**src/rtl/fft_unload_pkg.sv**
```systemverilog
// Shared types and helpers for the FFT result unload path.
// This covers the state encoding, the skid FIFO sizing and the bit-reversal helper.
package fft_unload_pkg;

  typedef enum logic [1:0] {
    IDLE   = 2'd0,
    STREAM = 2'd1,
    DRAIN  = 2'd2,
    DONE   = 2'd3
  } state_unload_t;

  // Two entries are enough to hide the one-cycle memory read latency at full rate.
  localparam int FIFO_DEPTH = 2;
  localparam int FIFO_PTR_W = $clog2(FIFO_DEPTH);
  localparam int FIFO_CNT_W = $clog2(FIFO_DEPTH + 1);

  localparam int BITREV_MAX_W = 32;
  localparam int BITREV_SEL_W = $clog2(BITREV_MAX_W);

  // Reverses the low 'width' bits of idx. The bits above 'width' return as zero.
  function automatic logic [BITREV_MAX_W-1:0] bitrev(input logic [BITREV_MAX_W-1:0] idx,
                                                     input int width);
    logic [BITREV_MAX_W-1:0] rev;
    rev = '0;
    for (int i = 0; i < width; i++) begin
      rev[BITREV_SEL_W'(i)] = idx[BITREV_SEL_W'(width - 1 - i)];
    end
    return rev;
  endfunction

endpackage

```
**src/rtl/fft_skid_fifo.sv**
```systemverilog
// Two-entry FIFO holding result words and their natural-order index.
// It absorbs the read latency between the result memory and the output stream.
module fft_skid_fifo
  import fft_unload_pkg::*;
#(
  parameter int DATA_W = 32,
  parameter int ADDR_W = 4
) (
  input  logic                  clk_i,
  input  logic                  rst_i,
  input  logic                  push_i,
  input  logic [DATA_W-1:0]     push_data_i,
  input  logic [ADDR_W-1:0]     push_idx_i,
  input  logic                  pop_i,
  output logic [DATA_W-1:0]     head_data_o,
  output logic [ADDR_W-1:0]     head_idx_o,
  output logic [FIFO_CNT_W-1:0] count_o,
  output logic                  full_o,
  output logic                  empty_o
);

  logic [DATA_W-1:0]     data_q [FIFO_DEPTH];
  logic [ADDR_W-1:0]     idx_q  [FIFO_DEPTH];
  logic [FIFO_PTR_W-1:0] wr_ptr_q;
  logic [FIFO_PTR_W-1:0] rd_ptr_q;
  logic [FIFO_CNT_W-1:0] count_q;
  logic                  do_push;
  logic                  do_pop;

  assign full_o  = (count_q == FIFO_CNT_W'(FIFO_DEPTH));
  assign empty_o = (count_q == '0);
  assign count_o = count_q;
  assign do_push = push_i & ~full_o;
  assign do_pop  = pop_i & ~empty_o;

  assign head_data_o = data_q[rd_ptr_q];
  assign head_idx_o  = idx_q[rd_ptr_q];

  // NOTE: the storage is reset because the head drives the block outputs, which must read 0 in reset.
  // NOTE: all state here uses <= so every register samples pre-edge values regardless of statement order.
  always_ff @(posedge clk_i or posedge rst_i) begin
    if (rst_i) begin
      for (int i = 0; i < FIFO_DEPTH; i++) begin
        data_q[i] <= '0;
        idx_q[i]  <= '0;
      end
      wr_ptr_q <= '0;
      rd_ptr_q <= '0;
      count_q  <= '0;
    end else begin
      if (do_push) begin
        data_q[wr_ptr_q] <= push_data_i;
        idx_q[wr_ptr_q]  <= push_idx_i;
        wr_ptr_q         <= wr_ptr_q + FIFO_PTR_W'(1);
      end
      if (do_pop) begin
        rd_ptr_q <= rd_ptr_q + FIFO_PTR_W'(1);
      end
      case ({do_push, do_pop})
        2'b10:   count_q <= count_q + FIFO_CNT_W'(1);
        2'b01:   count_q <= count_q - FIFO_CNT_W'(1);
        default: count_q <= count_q;
      endcase
    end
  end

endmodule

```
**src/rtl/fft_unload_fsm.sv**
```systemverilog
// Streams the N FFT result words out of the shared result memory in natural order.
// Read addresses are bit-reversed, and a skid FIFO covers the memory latency.
module fft_unload_fsm
  import fft_unload_pkg::*;
#(
  parameter int N_POINTS = 16,
  parameter int ADDR_W   = $clog2(N_POINTS),
  parameter int DATA_W   = 32,
  parameter bit BITREV   = 1'b1
) (
  input  logic              clk_i,
  input  logic              rst_i,
  input  logic              start_i,
  output logic              rd_en_o,
  output logic [ADDR_W-1:0] rd_addr_o,
  input  logic [DATA_W-1:0] rd_data_i,
  output logic              out_valid_o,
  input  logic              out_ready_i,
  output logic [DATA_W-1:0] out_data_o,
  output logic [ADDR_W-1:0] out_idx_o,
  output logic              out_last_o,
  output logic              busy_o,
  output logic              done_o,
  output state_unload_t     state_o
);

  localparam int CNT_W = ADDR_W + 1;
  localparam int OCC_W = FIFO_CNT_W + 1;
  localparam logic [CNT_W-1:0]  TERM_CNT = CNT_W'(N_POINTS);
  localparam logic [CNT_W-1:0]  LAST_CNT = CNT_W'(N_POINTS - 1);
  localparam logic [ADDR_W-1:0] LAST_IDX = ADDR_W'(N_POINTS - 1);

  state_unload_t         state_q;
  state_unload_t         state_d;
  logic [CNT_W-1:0]      rd_cnt_q;
  logic                  inflight_q;
  logic [ADDR_W-1:0]     inflight_idx_q;
  logic [FIFO_CNT_W-1:0] fifo_count;
  logic                  fifo_full;
  logic                  fifo_empty;
  logic                  pop;
  logic [OCC_W-1:0]      occupancy;

  fft_skid_fifo #(
    .DATA_W (DATA_W),
    .ADDR_W (ADDR_W)
  ) u_skid_fifo (
    .clk_i       (clk_i),
    .rst_i       (rst_i),
    .push_i      (inflight_q),
    .push_data_i (rd_data_i),
    .push_idx_i  (inflight_idx_q),
    .pop_i       (pop),
    .head_data_o (out_data_o),
    .head_idx_o  (out_idx_o),
    .count_o     (fifo_count),
    .full_o      (fifo_full),
    .empty_o     (fifo_empty)
  );

  assign out_valid_o = ~fifo_empty;
  assign out_last_o  = out_valid_o & (out_idx_o == LAST_IDX);
  assign pop         = out_valid_o & out_ready_i;

  // Words held or already requested, less the one leaving this cycle. This keeps the FIFO from overflowing.
  assign occupancy = OCC_W'(fifo_count) + OCC_W'(inflight_q) - OCC_W'(pop);

  assign rd_en_o   = (state_q == STREAM) && (rd_cnt_q < TERM_CNT) &&
                     (occupancy < OCC_W'(FIFO_DEPTH));
  assign rd_addr_o = BITREV ? ADDR_W'(bitrev(BITREV_MAX_W'(rd_cnt_q[ADDR_W-1:0]), ADDR_W))
                            : rd_cnt_q[ADDR_W-1:0];

  assign busy_o  = (state_q != IDLE);
  assign done_o  = (state_q == DONE);
  assign state_o = state_q;

  // NOTE: state_d gets a default before the case so no path leaves it unassigned (no latch).
  always_comb begin
    state_d = state_q;
    case (state_q)
      IDLE:    if (start_i) state_d = STREAM;
      STREAM:  if (rd_en_o && (rd_cnt_q == LAST_CNT)) state_d = DRAIN;
      // The final beat leaves on this edge, so the FIFO is empty once DONE is entered.
      DRAIN:   if (!inflight_q && pop && out_last_o) state_d = DONE;
      DONE:    state_d = IDLE;
      default: state_d = IDLE;
    endcase
  end

  always_ff @(posedge clk_i or posedge rst_i) begin
    if (rst_i) begin
      state_q        <= IDLE;
      rd_cnt_q       <= '0;
      inflight_q     <= 1'b0;
      inflight_idx_q <= '0;
    end else begin
      state_q        <= state_d;
      inflight_q     <= rd_en_o;
      inflight_idx_q <= rd_cnt_q[ADDR_W-1:0];
      if ((state_q == IDLE) && start_i) begin
        rd_cnt_q <= '0;
      end else if (rd_en_o) begin
        rd_cnt_q <= rd_cnt_q + CNT_W'(1);
      end
    end
  end

  a_no_push_when_full: assert property (@(posedge clk_i) disable iff (rst_i)
                                        inflight_q |-> !fifo_full);

endmodule

```
**config.mk**
```make
export PLATFORM = asap7
export DESIGN_NAME = fft_unload_fsm
export DESIGN_NICKNAME = d
export VERILOG_FILES = /design/src/rtl/fft_unload_pkg.sv /design/src/rtl/fft_skid_fifo.sv /design/src/rtl/fft_unload_fsm.sv
export SDC_FILE = /design/constraint.sdc
export NUM_CORES = 1
export LEC_CHECK = 0
export BUFFER_PORTS_ARGS = -buffer_cell BUFx2_ASAP7_75t_R
export CAP_MARGIN = 5
export CORE_MARGIN = 0.75
export CORE_UTILIZATION = 59
export CORNER = WC
export CTS_BUF_LIST = BUFx4_ASAP7_75t_R BUFx8_ASAP7_75t_R
export CTS_CLUSTER_SIZE = 28
export DETAILED_ROUTE_END_ITERATION = 16
export PLACE_DENSITY = 0.9
export SKIP_LAST_GASP = 1
export SLEW_MARGIN = 20
export SYNTH_ARGS = -nofsm -noshare
export SYNTH_HDL_FRONTEND = slang
export SYNTH_SLANG_ARGS = --single-unit
```
**constraint.sdc**
```tcl
# times in ps, capacitances in fF
create_clock -name clk_i -period 600 [get_ports clk_i]
set_clock_uncertainty 10 [all_clocks]
set_input_delay 60 -clock clk_i [delete_from_list [all_inputs] [get_ports clk_i]]
set_output_delay 60 -clock clk_i [all_outputs]
set_load 0.5 [all_outputs]
```
### Word level (Yosys, flattened, before mapping)

Index checks and enable logic that the tools add are counted.

| operators by class | value |
|---|---|
| add/subtract/negate cells | 7 |
| multiply operators | 0 |
| div/mod/pow operators | 0 |
| order comparisons | 5 |
| eq/ne operators | 11 |
| shift operators | 0 |
| multiplexer cells | 19 |
| bitwise gates (word level) | 8 |
| reduce and logical (&&, ||, !) cells | 14 |

Operators with widths:

| kind | count |
|---|---|
| $mux 32 | 4 |
| $bwmux 64 | 1 |
| $demux 32 s1 | 1 |
| $mux 4 | 4 |
| $mux 5 | 2 |
| $bwmux 8 | 1 |
| $eq 2x2->1 const B | 4 |
| $pmux 2 s4 | 1 |
| $logic_and 1x1->1 | 7 |
| $mux 2 | 3 |
| $reduce_bool 2->1 | 3 |
| $add 5x1->5 const B | 1 |
| $eq 5x4->1 const B | 1 |
| $lt 5x5->1 const B | 1 |
| $and 1x1->1 | 4 |
| $demux 4 s1 | 1 |
| $eq 2x1->1 const B | 2 |
| $eq 4x4->1 const B | 1 |
| $ge 2x2->1 const B | 2 |
| $logic_not 2->1 | 2 |
| $ne 2x2->1 const B | 2 |
| $not 1->2 | 2 |
| $pmux 2 s2 | 1 |
| $add 2x1->3 | 1 |
| 10 further kinds | 12 |

| word-level totals | value |
|---|---|
| flip-flop bits (word level) | 88 |
| latch bits | 0 |
| memory bits (writable) | 0 |
| ROM bits | 0 |
| input port bits | 36 |
| output and inout bits | 47 |
| word-level logic and storage cells | 75 |
| memories kept | 0 |

### Depth between registers and ports, before layout

Gate-level depths: netlist of run 1.

| depth | value |
|---|---|
| depth in word-level cells | 9 |
| mapped depth | 6 |
| gate-level depth less buffers | 4 |

### By module

A second synthesis of run 1 with hierarchy kept.

| unflattened totals | value |
|---|---|
| cell total of the unflattened synthesis | 445 |
| area, all modules | 66.252 um^2 |

By module, submodules not included:

| module | times used | cells an instance | area each (um^2) | seq. area each (um^2) |
|---|---|---|---|---|
| fft_skid_fifo | 1 | 377 | 56.804 | 28.810 |
| fft_unload_fsm | 1 | 68 | 9.448 | 4.549 |

### Worst setup path after synthesis of run 1

Ideal clock, no wire load.

| timing | value |
|---|---|
| path type | flip-flop to output port |
| start | reg u_skid_fifo.rd_ptr_q |
| end | out out_data_o[18] |
| data arrival time | 294.8 ps |
| data required time | 530.0 ps |
| slack | 235.2 ps |
| stages on the path, launching flop included | 5 |
| buffers on the path | 3 |
| path through | DFFASRHQNx1 > BUFx3 > BUFx2 > BUFx2 > OA21x2 |

| on the way | value |
|---|---|
| word-level cells in the longest chain between the ends | 4 |

RTL lines:

| item | line | text |
|---|---|---|
| from (decl) | fft_skid_fifo.sv:25 | `logic [FIFO_PTR_W-1:0] rd_ptr_q;` |
| from (signal assigned) | fft_skid_fifo.sv:57 | `rd_ptr_q <= rd_ptr_q + FIFO_PTR_W'(1);` |
| $not 1->2 (implied by the code) | fft_skid_fifo.sv:36 | `assign head_data_o = data_q[rd_ptr_q];` |
| $mux 32 (implied by the code) (3 in a row) | fft_skid_fifo.sv:36 |  |
| to (decl) | fft_unload_fsm.sv:19 | `output logic [DATA_W-1:0] out_data_o,` |

Every way passes these cells. The select of a mux whose other input is x is not followed.

### Final worst setup path of run 1

| timing | value |
|---|---|
| start | reg u_skid_fifo.rd_ptr_q |
| end | out out_data_o[17] |

Same word-level chain as after synthesis.

==> out/results.txt, run 1 <==
Synth Cell Area - 64.78 sq um
WS Path Type - flip-flop to output port
gpl congestion - 0.5338
sequential fraction of the synthesis area - 0.5150
CP startpoint kind - flip-flop
Req. time, crit path - 530 ps
chip height - 11.98 microns
FP Rows - 38
clock power share - 0.467
delay-heaviest family, CP - buffers and inverters
commonest non-fill, non-tap cell in the layout - BUFx2
Hold Path Class - primary input to flip-flop
Worst Path Buf+Inv - 2
H-tree levels - 3
Detailed Routing Iterations Pass 1 - 2
top cell type by total area after synthesis - DFFASRHQNx1
drc violations - 0
largest net degree at the start of global routing - 42
FF+latch count, synth - 88
total gr overflow - 0
RSZ-0062 raised after global routing - false
Post-DP Area - 75.22 sq um
core area - 106.9 sq um
most frequent cells in the layout - BUFx2 (120), NAND2x1 (110), OA21x2 (109)
final instance area - 79.40 sq um
share of layout cells above drive strength 1 - 0.4206
fillers - 519
sequential share of power - 0.446
P_int - 116.3 uW
Reg clk slew, reported paths - 40 ps
CTS Root Cell - BUFx4
first-pass GRT wire length - 1.944 mm
outcome - finished, final reports clean
CTS tree - built
vias per cell - 6.196
Post-CTS Setup Inserts - 0
peak supply drop - 1.193 mV
Area growth, synth to finish - 22.57%
CP endpoint kind - output port
CTS Sinks - 88
Worst-Skew Late Latency - 94 ps
Yosys warnings - 1
wirelength, routed - 1.143 mm
Leakage Power - 982.8 nW
Slew @ Worst Pin - 183.1 ps
nets - 673
synth top area cells - DFFASRHQNx1 (51%), OA21x2 (17%), NAND2x1 (15%), INVx1 (3.6%), BUFx2 (2.0%)
Slew Limit Fails - 0
maxcap violations - 0
initial core utilization - 0.6058
P per Cell Area - 2146 mW/mm^2
NetSw - 53.18 uW
post-synth top area share - 0.5150
wire per inst - 1.592 microns
Critical Path Slowest Stage Cell - DFFASRHQNx1
cell breakdown of the critical path - BUFx2, OA21x2, BUFx2
antenna-violating nets left - 0
Tcrit/Tclk final - 0.9171
Worst EP arrival - 480 ps
DP HPWL - 815.4 microns
clock buffer count from CTS - 9
WHS - 13.44 ps
switching share of power - 0.3120
overall via count from detail_route - 4449
critical path's most frequent cell - BUFx2
final worst setup slack - 49.74 ps
CTS Buffer Depth - 2
# diodes - 0
vias in the first global route - 4304
post-synthesis average cell area - 0.1452 sq um
I/O pin cnt - 83
Fin. Hold Viols - 0
cells after synthesis - 446
fmax - 1.817 GHz
pre-CTS WS - 143.5 ps
Die W - 11.98 microns
Fin Setup TNS - 0 ps
final setup fails - 0
GRT Overall Usage - 0.1001
IO Port Bufs - 82
die area - 143.5 sq um
Final min period - 550.3 ps
Worst path max stage delay - 156 ps
Synth cell types - 28
max_slew headroom - 0.4277
CP Max Fanout - 28
drt initial violations - 123
Comb power frac - 0.087
-- sequential cells by signal, summed over array words and instances (netlist names) --
name and count:
inflight_idx_q 4, inflight_q 1, rd_cnt_q 5, state_o 2, u_skid_fifo.count_o 2, u_skid_fifo.data_q 64, u_skid_fifo.idx_q 8, u_skid_fifo.rd_ptr_q 1
u_skid_fifo.wr_ptr_q 1
-- cell usage after synthesis --
cell type	count
OR4x1	2
AO32x1	2
NAND2x2	1
NOR2x1	5
TIEHIx1	1
OA211x2	1
INVx1	53
OR3x1	2
BUFx4f	6
AOI21x1	1
AND3x1	4
NAND2x1	110
OAI21x1	2
AO211x2	2
OA21x2	109
BUFx3	7
AND4x1	3
DFFASRHQNx1	88
BUFx2	18
AO21x1	11
AND5x1	2
BUFx6f	3
INVx2	2
OR3x2	1
AND2x2	6
XNOR2x2	2
OR2x2	1
AND4x2	1
-- cells by family after synthesis --
family	synth area share
flops	0.5150
buf+inv	0.08485
xor+xnor	0.004952
simple gates	0.1900
compound gates	0.2046
other cells	0.0006752
-- final cells by class --
cell class / count / area, sq um / area share
repair buffers: 127 / 9.914 / 0.1249
inverters: 55 / 2.479 / 0.03122
well taps: 76 / 2.216 / 0.02791
tie cells: 88 / 3.849 / 0.04848
multi-input cells: 268 / 25.88 / 0.3259
clock inverters: 4 / 0.3353 / 0.004223
flip-flops and latches: 88 / 33.36 / 0.4201
clock buffers: 12 / 1.371 / 0.01726
-- worst min-delay path: stages --
cell    delay (ps)
BUFx2           23
BUFx2           29
OA21x2          35
-- timing repair --
action,in CTS,in global routing
hold endpoints to repair,85,0
gates resized for setup,0,0
hold buffers,34,0
-- final timing paths --
check	cells past startpoint	to	slack (ps)	from
setup / recovery	3	out_data_o[17]	50	u_skid_fifo.rd_ptr_q
hold / removal	3	u_skid_fifo.data_q[54]	13	rd_data_i[22]
setup reg to reg	4	u_skid_fifo.data_q[42]	127	u_skid_fifo.count_o[1]
hold reg to reg	1	rd_cnt_q[4]	81	rd_cnt_q[4]
max in group asynchronous	6	u_skid_fifo.data_q[43]	407	rst_i
min in group asynchronous	4	u_skid_fifo.data_q[10]	23	rst_i
-- routing by layer --
layer	GRT usage	routed length [microns]
M2	0.2317	397
M3	0.2044	582
M4	0.02092	125
M5	0.03573	38
M6	0	0
M7	0	0
-- power groups by stage --
stage / registers, mW / clock network (mW) / logic [mW]
floorplan: 0.0787 / 0 / 0.00577
global placement: 0.0786 / 0 / 0.0106
detailed placement: 0.0786 / 0 / 0.0117
CTS: 0.0760 / 0.0802 / 0.0146
global route: 0.0759 / 0.0846 / 0.0158
finish: 0.0760 / 0.0795 / 0.0149
-- per-stage QoR --
step                        util  instances  power, mW
after CTS                 0.7426        718     0.1708
after detailed placement  0.7034        668    0.09025
final                     0.7426        718     0.1704
after global routing      0.7426        718     0.1764
after global placement    0.6974        666    0.08915
after floorplan                -        533    0.08443
(Power assumes the default switching activity.)
==> run 2, diff against run 1 <==
Settings changed: CORE_UTILIZATION 59 to 60, PLACE_DENSITY 0.9 to 0.85.
Clock period 600 ps to 680 ps, I/O delays scaled along.
==> out/results.txt, run 2 (synthesis gave the netlist of run 1 again) <==
sequential share of power - 0.449 (was 0.446)
initial core utilization - 0.6090 (was 0.6058)
Hold Path Class - primary input to asynchronous set/reset pin (was primary input to flip-flop)
pre-CTS WS - 193.3 ps (was 143.5 ps)
CTS Root Cell - BUFx4 (unchanged)
peak supply drop - 1.246 mV (was 1.193 mV)
FP Rows - 38 (unchanged)
I/O pin cnt - 83 (unchanged)
vias per cell - 6.204 (was 6.196)
Worst R2R Setup Slack - 182 ps (was 127 ps)
GRT Overall Usage - 0.1024 (was 0.1001)
core area - 106.4 sq um (was 106.9 sq um)
most flop-heavy register - u_skid_fifo.data_q (unchanged)
RSZ-0062 raised after global routing - false (unchanged)
wire per inst - 1.549 microns (was 1.592 microns)
Tcrit/Tclk final - 0.8151
H-tree levels - 3 (unchanged)
outcome - finished, final reports clean (unchanged)
Layout Cells excl Fill - 714 (was 718)
Final min period - 554.2 ps
fmax - 1.804 GHz
Hold Buf Count CTS - 32 (was 34)
drc violations - 0 (unchanged)
# placed instances - 664 (was 668)
gpl congestion - 0.5374 (was 0.5338)
Die W - 11.89 microns (was 11.98 microns)
final worst setup slack - 125.8 ps (was 49.74 ps)
CTS Buffer Depth - 2 (unchanged)
FF-to-FF Start - u_skid_fifo.count_o[1] (unchanged)
share of layout cells above drive strength 1 - 0.4169 (was 0.4206)
WS Path Type - flip-flop to output port (unchanged)
Fin. Hold Viols - 0 (unchanged)
chip height - 11.89 microns (was 11.98 microns)
antenna-violating nets left - 0 (unchanged)
Critical Path Slowest Stage Cell - DFFASRHQNx1 (unchanged)
reg-to-reg critical path endpoint - u_skid_fifo.data_q[3] (was u_skid_fifo.data_q[42])
biggest regs - u_skid_fifo.data_q: 64 flops, u_skid_fifo.idx_q: 8 flops, rd_cnt_q: 5 flops (unchanged)
Comb power frac - 0.080 (was 0.087)
IO Port Bufs - 82 (unchanged)
Slew @ Worst Pin - 240.3 ps (was 183.1 ps)
switching share of power - 0.2971 (was 0.3120)
Post-CTS Setup Inserts - 0 (unchanged)
commonest non-fill, non-tap cell in the layout - BUFx2 (unchanged)
vias in the first global route - 4204 (was 4304)
final setup fails - 0 (unchanged)
NetSw - 44.42 uW (was 53.18 uW)
most frequent cells in the layout - BUFx2 (117), NAND2x1 (110), OA21x2 (109) (was BUFx2 (120), NAND2x1 (110), OA21x2 (109))
# diodes - 0 (unchanged)
Req. time, crit path - 602 ps (was 530 ps)
P_int - 104.1 uW (was 116.3 uW)
Leakage Power - 974.8 nW (was 982.8 nW)
drt initial violations - 91 (was 123)
Worst path max stage delay - 117 ps (was 156 ps)
Fin Setup TNS - 0 ps (unchanged)
overall via count from detail_route - 4430 (was 4449)
Slew Limit Fails - 0 (unchanged)
Detailed Routing Iterations Pass 1 - 2 (unchanged)
cell breakdown of the critical path - BUFx4f, BUFx4f, BUFx3, NAND2x1, OA21x2, BUFx2 (was BUFx2, OA21x2, BUFx2)
largest net degree at the start of global routing - 70 (was 42)
final instance area - 78.76 sq um (was 79.40 sq um)
DP HPWL - 772.5 microns (was 815.4 microns)
CTS tree - built (unchanged)
max_slew headroom - 0.2489 (was 0.4277)
Reg clk slew, reported paths - 38 ps (was 40 ps)
Resized Gates After CTS - 0 (unchanged)
P per Cell Area - 1899 mW/mm^2 (was 2146 mW/mm^2)
CP startpoint kind - flip-flop (unchanged)
critical path's most frequent cell - BUFx4f (was BUFx2)
nets - 669 (was 673)
clock power share - 0.471 (was 0.467)
maxcap violations - 0 (unchanged)
cells on worst reg2reg path - 4 (unchanged)
clock buffer count from CTS - 9 (unchanged)
Worst-Skew Late Latency - 92 ps (was 94 ps)
max reg flops - 64 (unchanged)
Post-DP Area - 74.47 sq um (was 75.22 sq um)
die area - 141.4 sq um (was 143.5 sq um)
wirelength, routed - 1.106 mm (was 1.143 mm)
first-pass GRT wire length - 1.879 mm (was 1.944 mm)
CTS Sinks - 88 (unchanged)
CP Max Fanout - 28 (unchanged)
Worst EP arrival - 476 ps (was 480 ps)
total gr overflow - 0 (unchanged)
Area growth, synth to finish - 21.58% (was 22.57%)
CP endpoint kind - output port (unchanged)
==> run 2: changes by cell type in the layout (fill, tap and decap cells not counted), moves of 2 or more <==
cell,delta
BUFx3,-2
BUFx16f,-2
BUFx4f,+2
INVx3,-2
BUFx2,-3
INVx2,+3
==> run 2: worst max-delay path, delay by kind of cell, from the launching register on <==
| family | cells | cell delay, ps |
|---|---|---|
| flip-flops | 1 | 117 |
| AND/OR/NAND/NOR | 1 | 34 |
| AO/OA/AOI/OAI | 1 | 37 |
| buffers and inverters | 4 | 181 |
==> run 2: area by class of cell <==
type | instances | area [sq um]
Fill cell | 539 | 27.61
Timing Repair Buffer | 123 | 9.258
Tie cell | 88 | 3.849
Clock buffer | 13 | 1.545
Sequential cell | 88 | 33.36
Multi-Input combinational cell | 268 | 25.88
Inverter | 55 | 2.479
Clock inverter | 3 | 0.1750
Tap cell | 76 | 2.216
==> run 2: routing by layer <==
metal	share of wire	GRT usage	vias to the layer above	wire, microns
M7	0	0	-	0
M2	0.36	0.2302	2413	397
M3	0.51	0.2096	260	562
M1	-	-	1697	-
M4	0.090	0.02605	60	100
M5	0.042	0.03988	0	47
M6	0	0	0	0
==> run 2: power by group through the flow <==
| stage | clock network [mW] | registers [mW] | logic [mW] |
|---|---|---|---|
| floorplan | 0 | 0.0694 | 0.00517 |
| global placement | 0 | 0.0694 | 0.00927 |
| detailed placement | 0 | 0.0694 | 0.00930 |
| CTS | 0.0712 | 0.0672 | 0.0118 |
| global route | 0.0747 | 0.0671 | 0.0128 |
| finish | 0.0704 | 0.0672 | 0.0119 |
==> run 2: worst max-delay path by stage <==
stage | from | endpoint | slack, ps | depth (start not counted)
finish | u_skid_fifo.rd_ptr_q | out_data_o[16] | 126 | 6
global route | u_skid_fifo.rd_ptr_q | out_data_o[16] | 108 | 6
CTS | u_skid_fifo.rd_ptr_q | out_data_o[16] | 102 | 4
detailed placement | u_skid_fifo.count_o[1] | u_skid_fifo.data_q[11] | 193 | 4
global placement | u_skid_fifo.count_o[1] | u_skid_fifo.data_q[9] | 200 | 4
floorplan | rst_i | inflight_idx_q[0] | 193 | 1
==> run 2: stage by stage <==
step	power (mW)	util	hold WS, ps
after floorplan	0.07460	-	70.28
after global placement	0.07863	0.7001	75.29
after detailed placement	0.07866	0.7001	77.20
after CTS	0.1501	0.7382	16.99
after global routing	0.1546	0.7404	17.03
final	0.1495	0.7404	17.98
==> run 3, diff against run 2 <==
Settings changed: ABC_AREA set to 1, CORE_UTILIZATION 60 to 59, PLACE_DENSITY 0.85 to 0.84.
Clock period 680 ps to 565 ps, I/O delays scaled along.
==> out/results.txt, run 3 <==
H-tree levels - 3 (unchanged)
switching share of power - 0.3855 (was 0.2971)
largest net degree at the start of global routing - 75 (was 70)
CTS Buffer Depth - 2 (unchanged)
share of layout cells above drive strength 1 - 0.3253 (was 0.4169)
drt initial violations - 166 (was 91)
core area - 106.9 sq um (was 106.4 sq um)
maxcap violations - 0 (unchanged)
FP Rows - 38 (unchanged)
peak supply drop - 4.772 mV (was 1.246 mV)
antenna-violating nets left - 0 (unchanged)
first-pass GRT wire length - 1.899 mm (was 1.879 mm)
final setup fails - 0 (unchanged)
Worst-Skew Late Latency - 93 ps (was 92 ps)
Reg clk slew, reported paths - 38 ps (about the same)
total gr overflow - 0 (unchanged)
top cell type by total area after synthesis - DFFASRHQNx1 (unchanged)
Worst setup endpoint - out_last_o (was out_data_o[16])
nets - 655 (was 669)
post-synth top area share - 0.5199 (was 0.5150)
max reg flops - 64 (unchanged)
Leakage Power - 697.6 nW (was 974.8 nW)
P_int - 492.4 uW (was 104.1 uW)
top_reg_cell synth - DFFASRHQNx1 (unchanged)
# diodes - 0 (unchanged)
Comb power frac - 0.528 (was 0.080)
Detailed Routing Iterations Pass 1 - 3 (was 2)
biggest regs - u_skid_fifo.data_q: 64 flops, u_skid_fifo.idx_q: 8 flops, rd_cnt_q: 5 flops (unchanged)
synth top area cells - DFFASRHQNx1 (52%), NOR2x1 (11%), AO21x1 (10%), AOI21x1 (6.5%), AND2x2 (4.9%) (was DFFASRHQNx1 (51%), OA21x2 (17%), NAND2x1 (15%), INVx1 (3.6%), BUFx2 (2.0%))
outcome - finished, final reports clean (unchanged)
Post-CTS Setup Inserts - 0 (unchanged)
Synth cell types - 28 (unchanged)
sequential fraction of the synthesis area - 0.5199 (was 0.5150)
M2 WL - 386 microns (was 397 microns)
chip height - 11.93 microns (was 11.89 microns)
CP endpoint kind - output port (unchanged)
Yosys warnings - 1 (unchanged)
ys async rst share - 1.000 (unchanged)
RSZ-0062 raised after global routing - false (unchanged)
FF-to-FF Start - u_skid_fifo.count_o[0] (was u_skid_fifo.count_o[1])
fmax - 1.919 GHz
sequential share of power - 0.367 (was 0.449)
M3 routed WL - 568 microns (was 562 microns)
reg-to-reg critical path endpoint - u_skid_fifo.data_q[33] (was u_skid_fifo.data_q[3])
top post-synthesis cells by count - DFFASRHQNx1 (88), NOR2x1 (84), AO21x1 (74), AND2x2 (36), AOI21x1 (36) (was NAND2x1 (110), OA21x2 (109), DFFASRHQNx1 (88), INVx1 (53), BUFx2 (18))
Synth Cell Area - 64.17 sq um (was 64.78 sq um)
Tcrit/Tclk final - 0.9221
fillers - 511 (was 539)
total power - 802.5 uW (was 149.5 uW)
Fin. Hold Viols - 0 (unchanged)
IO Port Bufs - 82 (unchanged)
Worst EP arrival - 455 ps (was 476 ps)
M4 Routed Length - 117 microns (was 100 microns)
CP startpoint kind - flip-flop (unchanged)
Fin Setup TNS - 0 ps (unchanged)
wirelength, routed - 1.115 mm (was 1.106 mm)
Req. time, crit path - 499 ps (was 602 ps)
Worst R2R Setup Slack - 118 ps (was 182 ps)
WS Path Type - flip-flop to output port (unchanged)
Final min period - 521.0 ps
overall via count from detail_route - 4329 (was 4430)
Hold Path Class - primary input to flip-flop (was primary input to asynchronous set/reset pin)
gpl congestion - 0.5497 (was 0.5374)
commonest non-fill, non-tap cell in the layout - BUFx2 (unchanged)
NetSw - 309.4 uW (was 44.42 uW)
FF+latch count, synth - 88 (unchanged)
drc violations - 0 (unchanged)
most frequent cells in the layout - BUFx2 (118), DFFASRHQNx1 (88), TIEHIx1 (88) (was BUFx2 (117), NAND2x1 (110), OA21x2 (109))
GRT Overall Usage - 0.1045 (was 0.1024)
vias per cell - 6.184 (was 6.204)
CTS tree - built (unchanged)
CTS Root Cell - BUFx4 (unchanged)
CP Max Fanout - 38 (was 28)
CTS Sinks - 88 (unchanged)
most flop-heavy register - u_skid_fifo.data_q (unchanged)
clock power share - 0.105 (was 0.471)
CP startpoint - u_skid_fifo.rd_ptr_q (unchanged)
die area - 142.3 sq um (was 141.4 sq um)
wire per inst - 1.593 microns (was 1.549 microns)
cells after synthesis - 421 (was 446)
max_slew headroom - 0.5238 (was 0.2489)
DP HPWL - 783.6 microns (was 772.5 microns)
cells on worst reg2reg path - 5 (was 4)
top-count cell post-synth - DFFASRHQNx1 (was NAND2x1)
Slew @ Worst Pin - 152.4 ps (was 240.3 ps)
vias in the first global route - 4157 (was 4204)
post-synthesis average cell area - 0.1524 sq um (was 0.1452 sq um)
P per Cell Area - 10140 mW/mm^2 (was 1899 mW/mm^2)
Die W - 11.93 microns (was 11.89 microns)
WHS - 6.936 ps (was 17.98 ps)
I/O pin cnt - 83 (unchanged)
Slew Limit Fails - 0 (unchanged)
initial core utilization - 0.6001 (was 0.6090)
Area growth, synth to finish - 23.29% (was 21.58%)
clock buffer count from CTS - 9 (unchanged)
==> run 3: cell types whose count changed after synthesis, sizes merged, moves of 6 or more <==
cell and delta:
NAND2 -93, AND2 +30, OA21 -104, OAI21 +6, NOR2 +81, AO21 +64, BUF -7, AOI21 +35
INV -28
==> run 3: worst min path at each step <==
stage / startpoint / to / slack [ps] / depth (start not counted)
detailed placement: rd_data_i[29] / u_skid_fifo.data_q[61] / 85 / 2
CTS: rd_data_i[10] / u_skid_fifo.data_q[42] / 4 / 3
global route: rd_data_i[7] / u_skid_fifo.data_q[39] / 0.3 / 3
floorplan: rd_data_i[0] / u_skid_fifo.data_q[0] / 57 / 1
global placement: rd_data_i[29] / u_skid_fifo.data_q[61] / 84 / 2
finish: rd_data_i[10] / u_skid_fifo.data_q[42] / 7 / 3
==> run 3: stage by stage <==
| step | setup slack [ps] | utilization | cell area, sq um | instances |
|---|---|---|---|---|
| finish | 44.00 | 0.7398 | 79.11 | 700 |
| global route | 20.62 | 0.7398 | 79.11 | 700 |
| CTS | 40.70 | 0.7330 | 78.38 | 696 |
| detailed placement | 109.1 | 0.6947 | 74.29 | 647 |
| global placement | 113.8 | 0.6947 | 74.29 | 647 |
| floorplan | 89.40 | - | 67.97 | 508 |
==> run 3: metal layers <==
layer / part of all wire / track usage
M3: 0.51 / 0.2134
M6: 0 / 0
M5: 0.039 / 0.03816
M7: 0 / 0
M2: 0.35 / 0.2408
M4: 0.10 / 0.02274
==> run 3: cell type report <==
class	count	area [sq um]	area share
timing repair buffer	127	9.885	0.1250
clock inverter	2	0.1750	0.002212
multi-input combinational	278	26.83	0.3391
clock buffer	14	1.502	0.01898
tap	76	2.216	0.02801
tie	88	3.849	0.04865
sequential	88	33.36	0.4217
inverter	27	1.298	0.01640
==> run 3: cell families (layout without fill, tap and decap cells) <==
family / after synthesis / count (layout) / share of synthesized area
AO/OA/AOI/OAI: 127 / 127 / 0.1986
buffers and inverters: 54 / 170 / 0.06135
XOR/XNOR: 5 / 5 / 0.01250
AND/OR/NAND/NOR: 146 / 146 / 0.2070
other: 1 / 88 / 0.0006817
flip-flops: 88 / 88 / 0.5199
==> run 3: critical path, stage by stage, from the launching register on <==
cell and delay [ps]:
DFFASRHQNx1 103, BUFx3 93, AND2x2 51, NOR2x1 27, NAND2x2 27, NOR3x2 22
BUFx2 34
==> run 3: power groups by stage <==
stage	Sequential (mW)	Combinational, mW	Clock [mW]
floorplan	0.293	0.353	0
global placement	0.296	0.414	0
detailed placement	0.298	0.422	0
CTS	0.295	0.426	0.0849
global route	0.299	0.451	0.0896
finish	0.294	0.424	0.0843
==> run 3: repair_timing <==
| action | 4_1_cts | 5_1_grt |
|---|---|---|
| endpoints found under the setup margin | 1 | 0 |
| endpoints found under the hold margin | 65 | 27 |
| hold buffers | 33 | 2 |
| gates resized for setup | 1 | 0 |
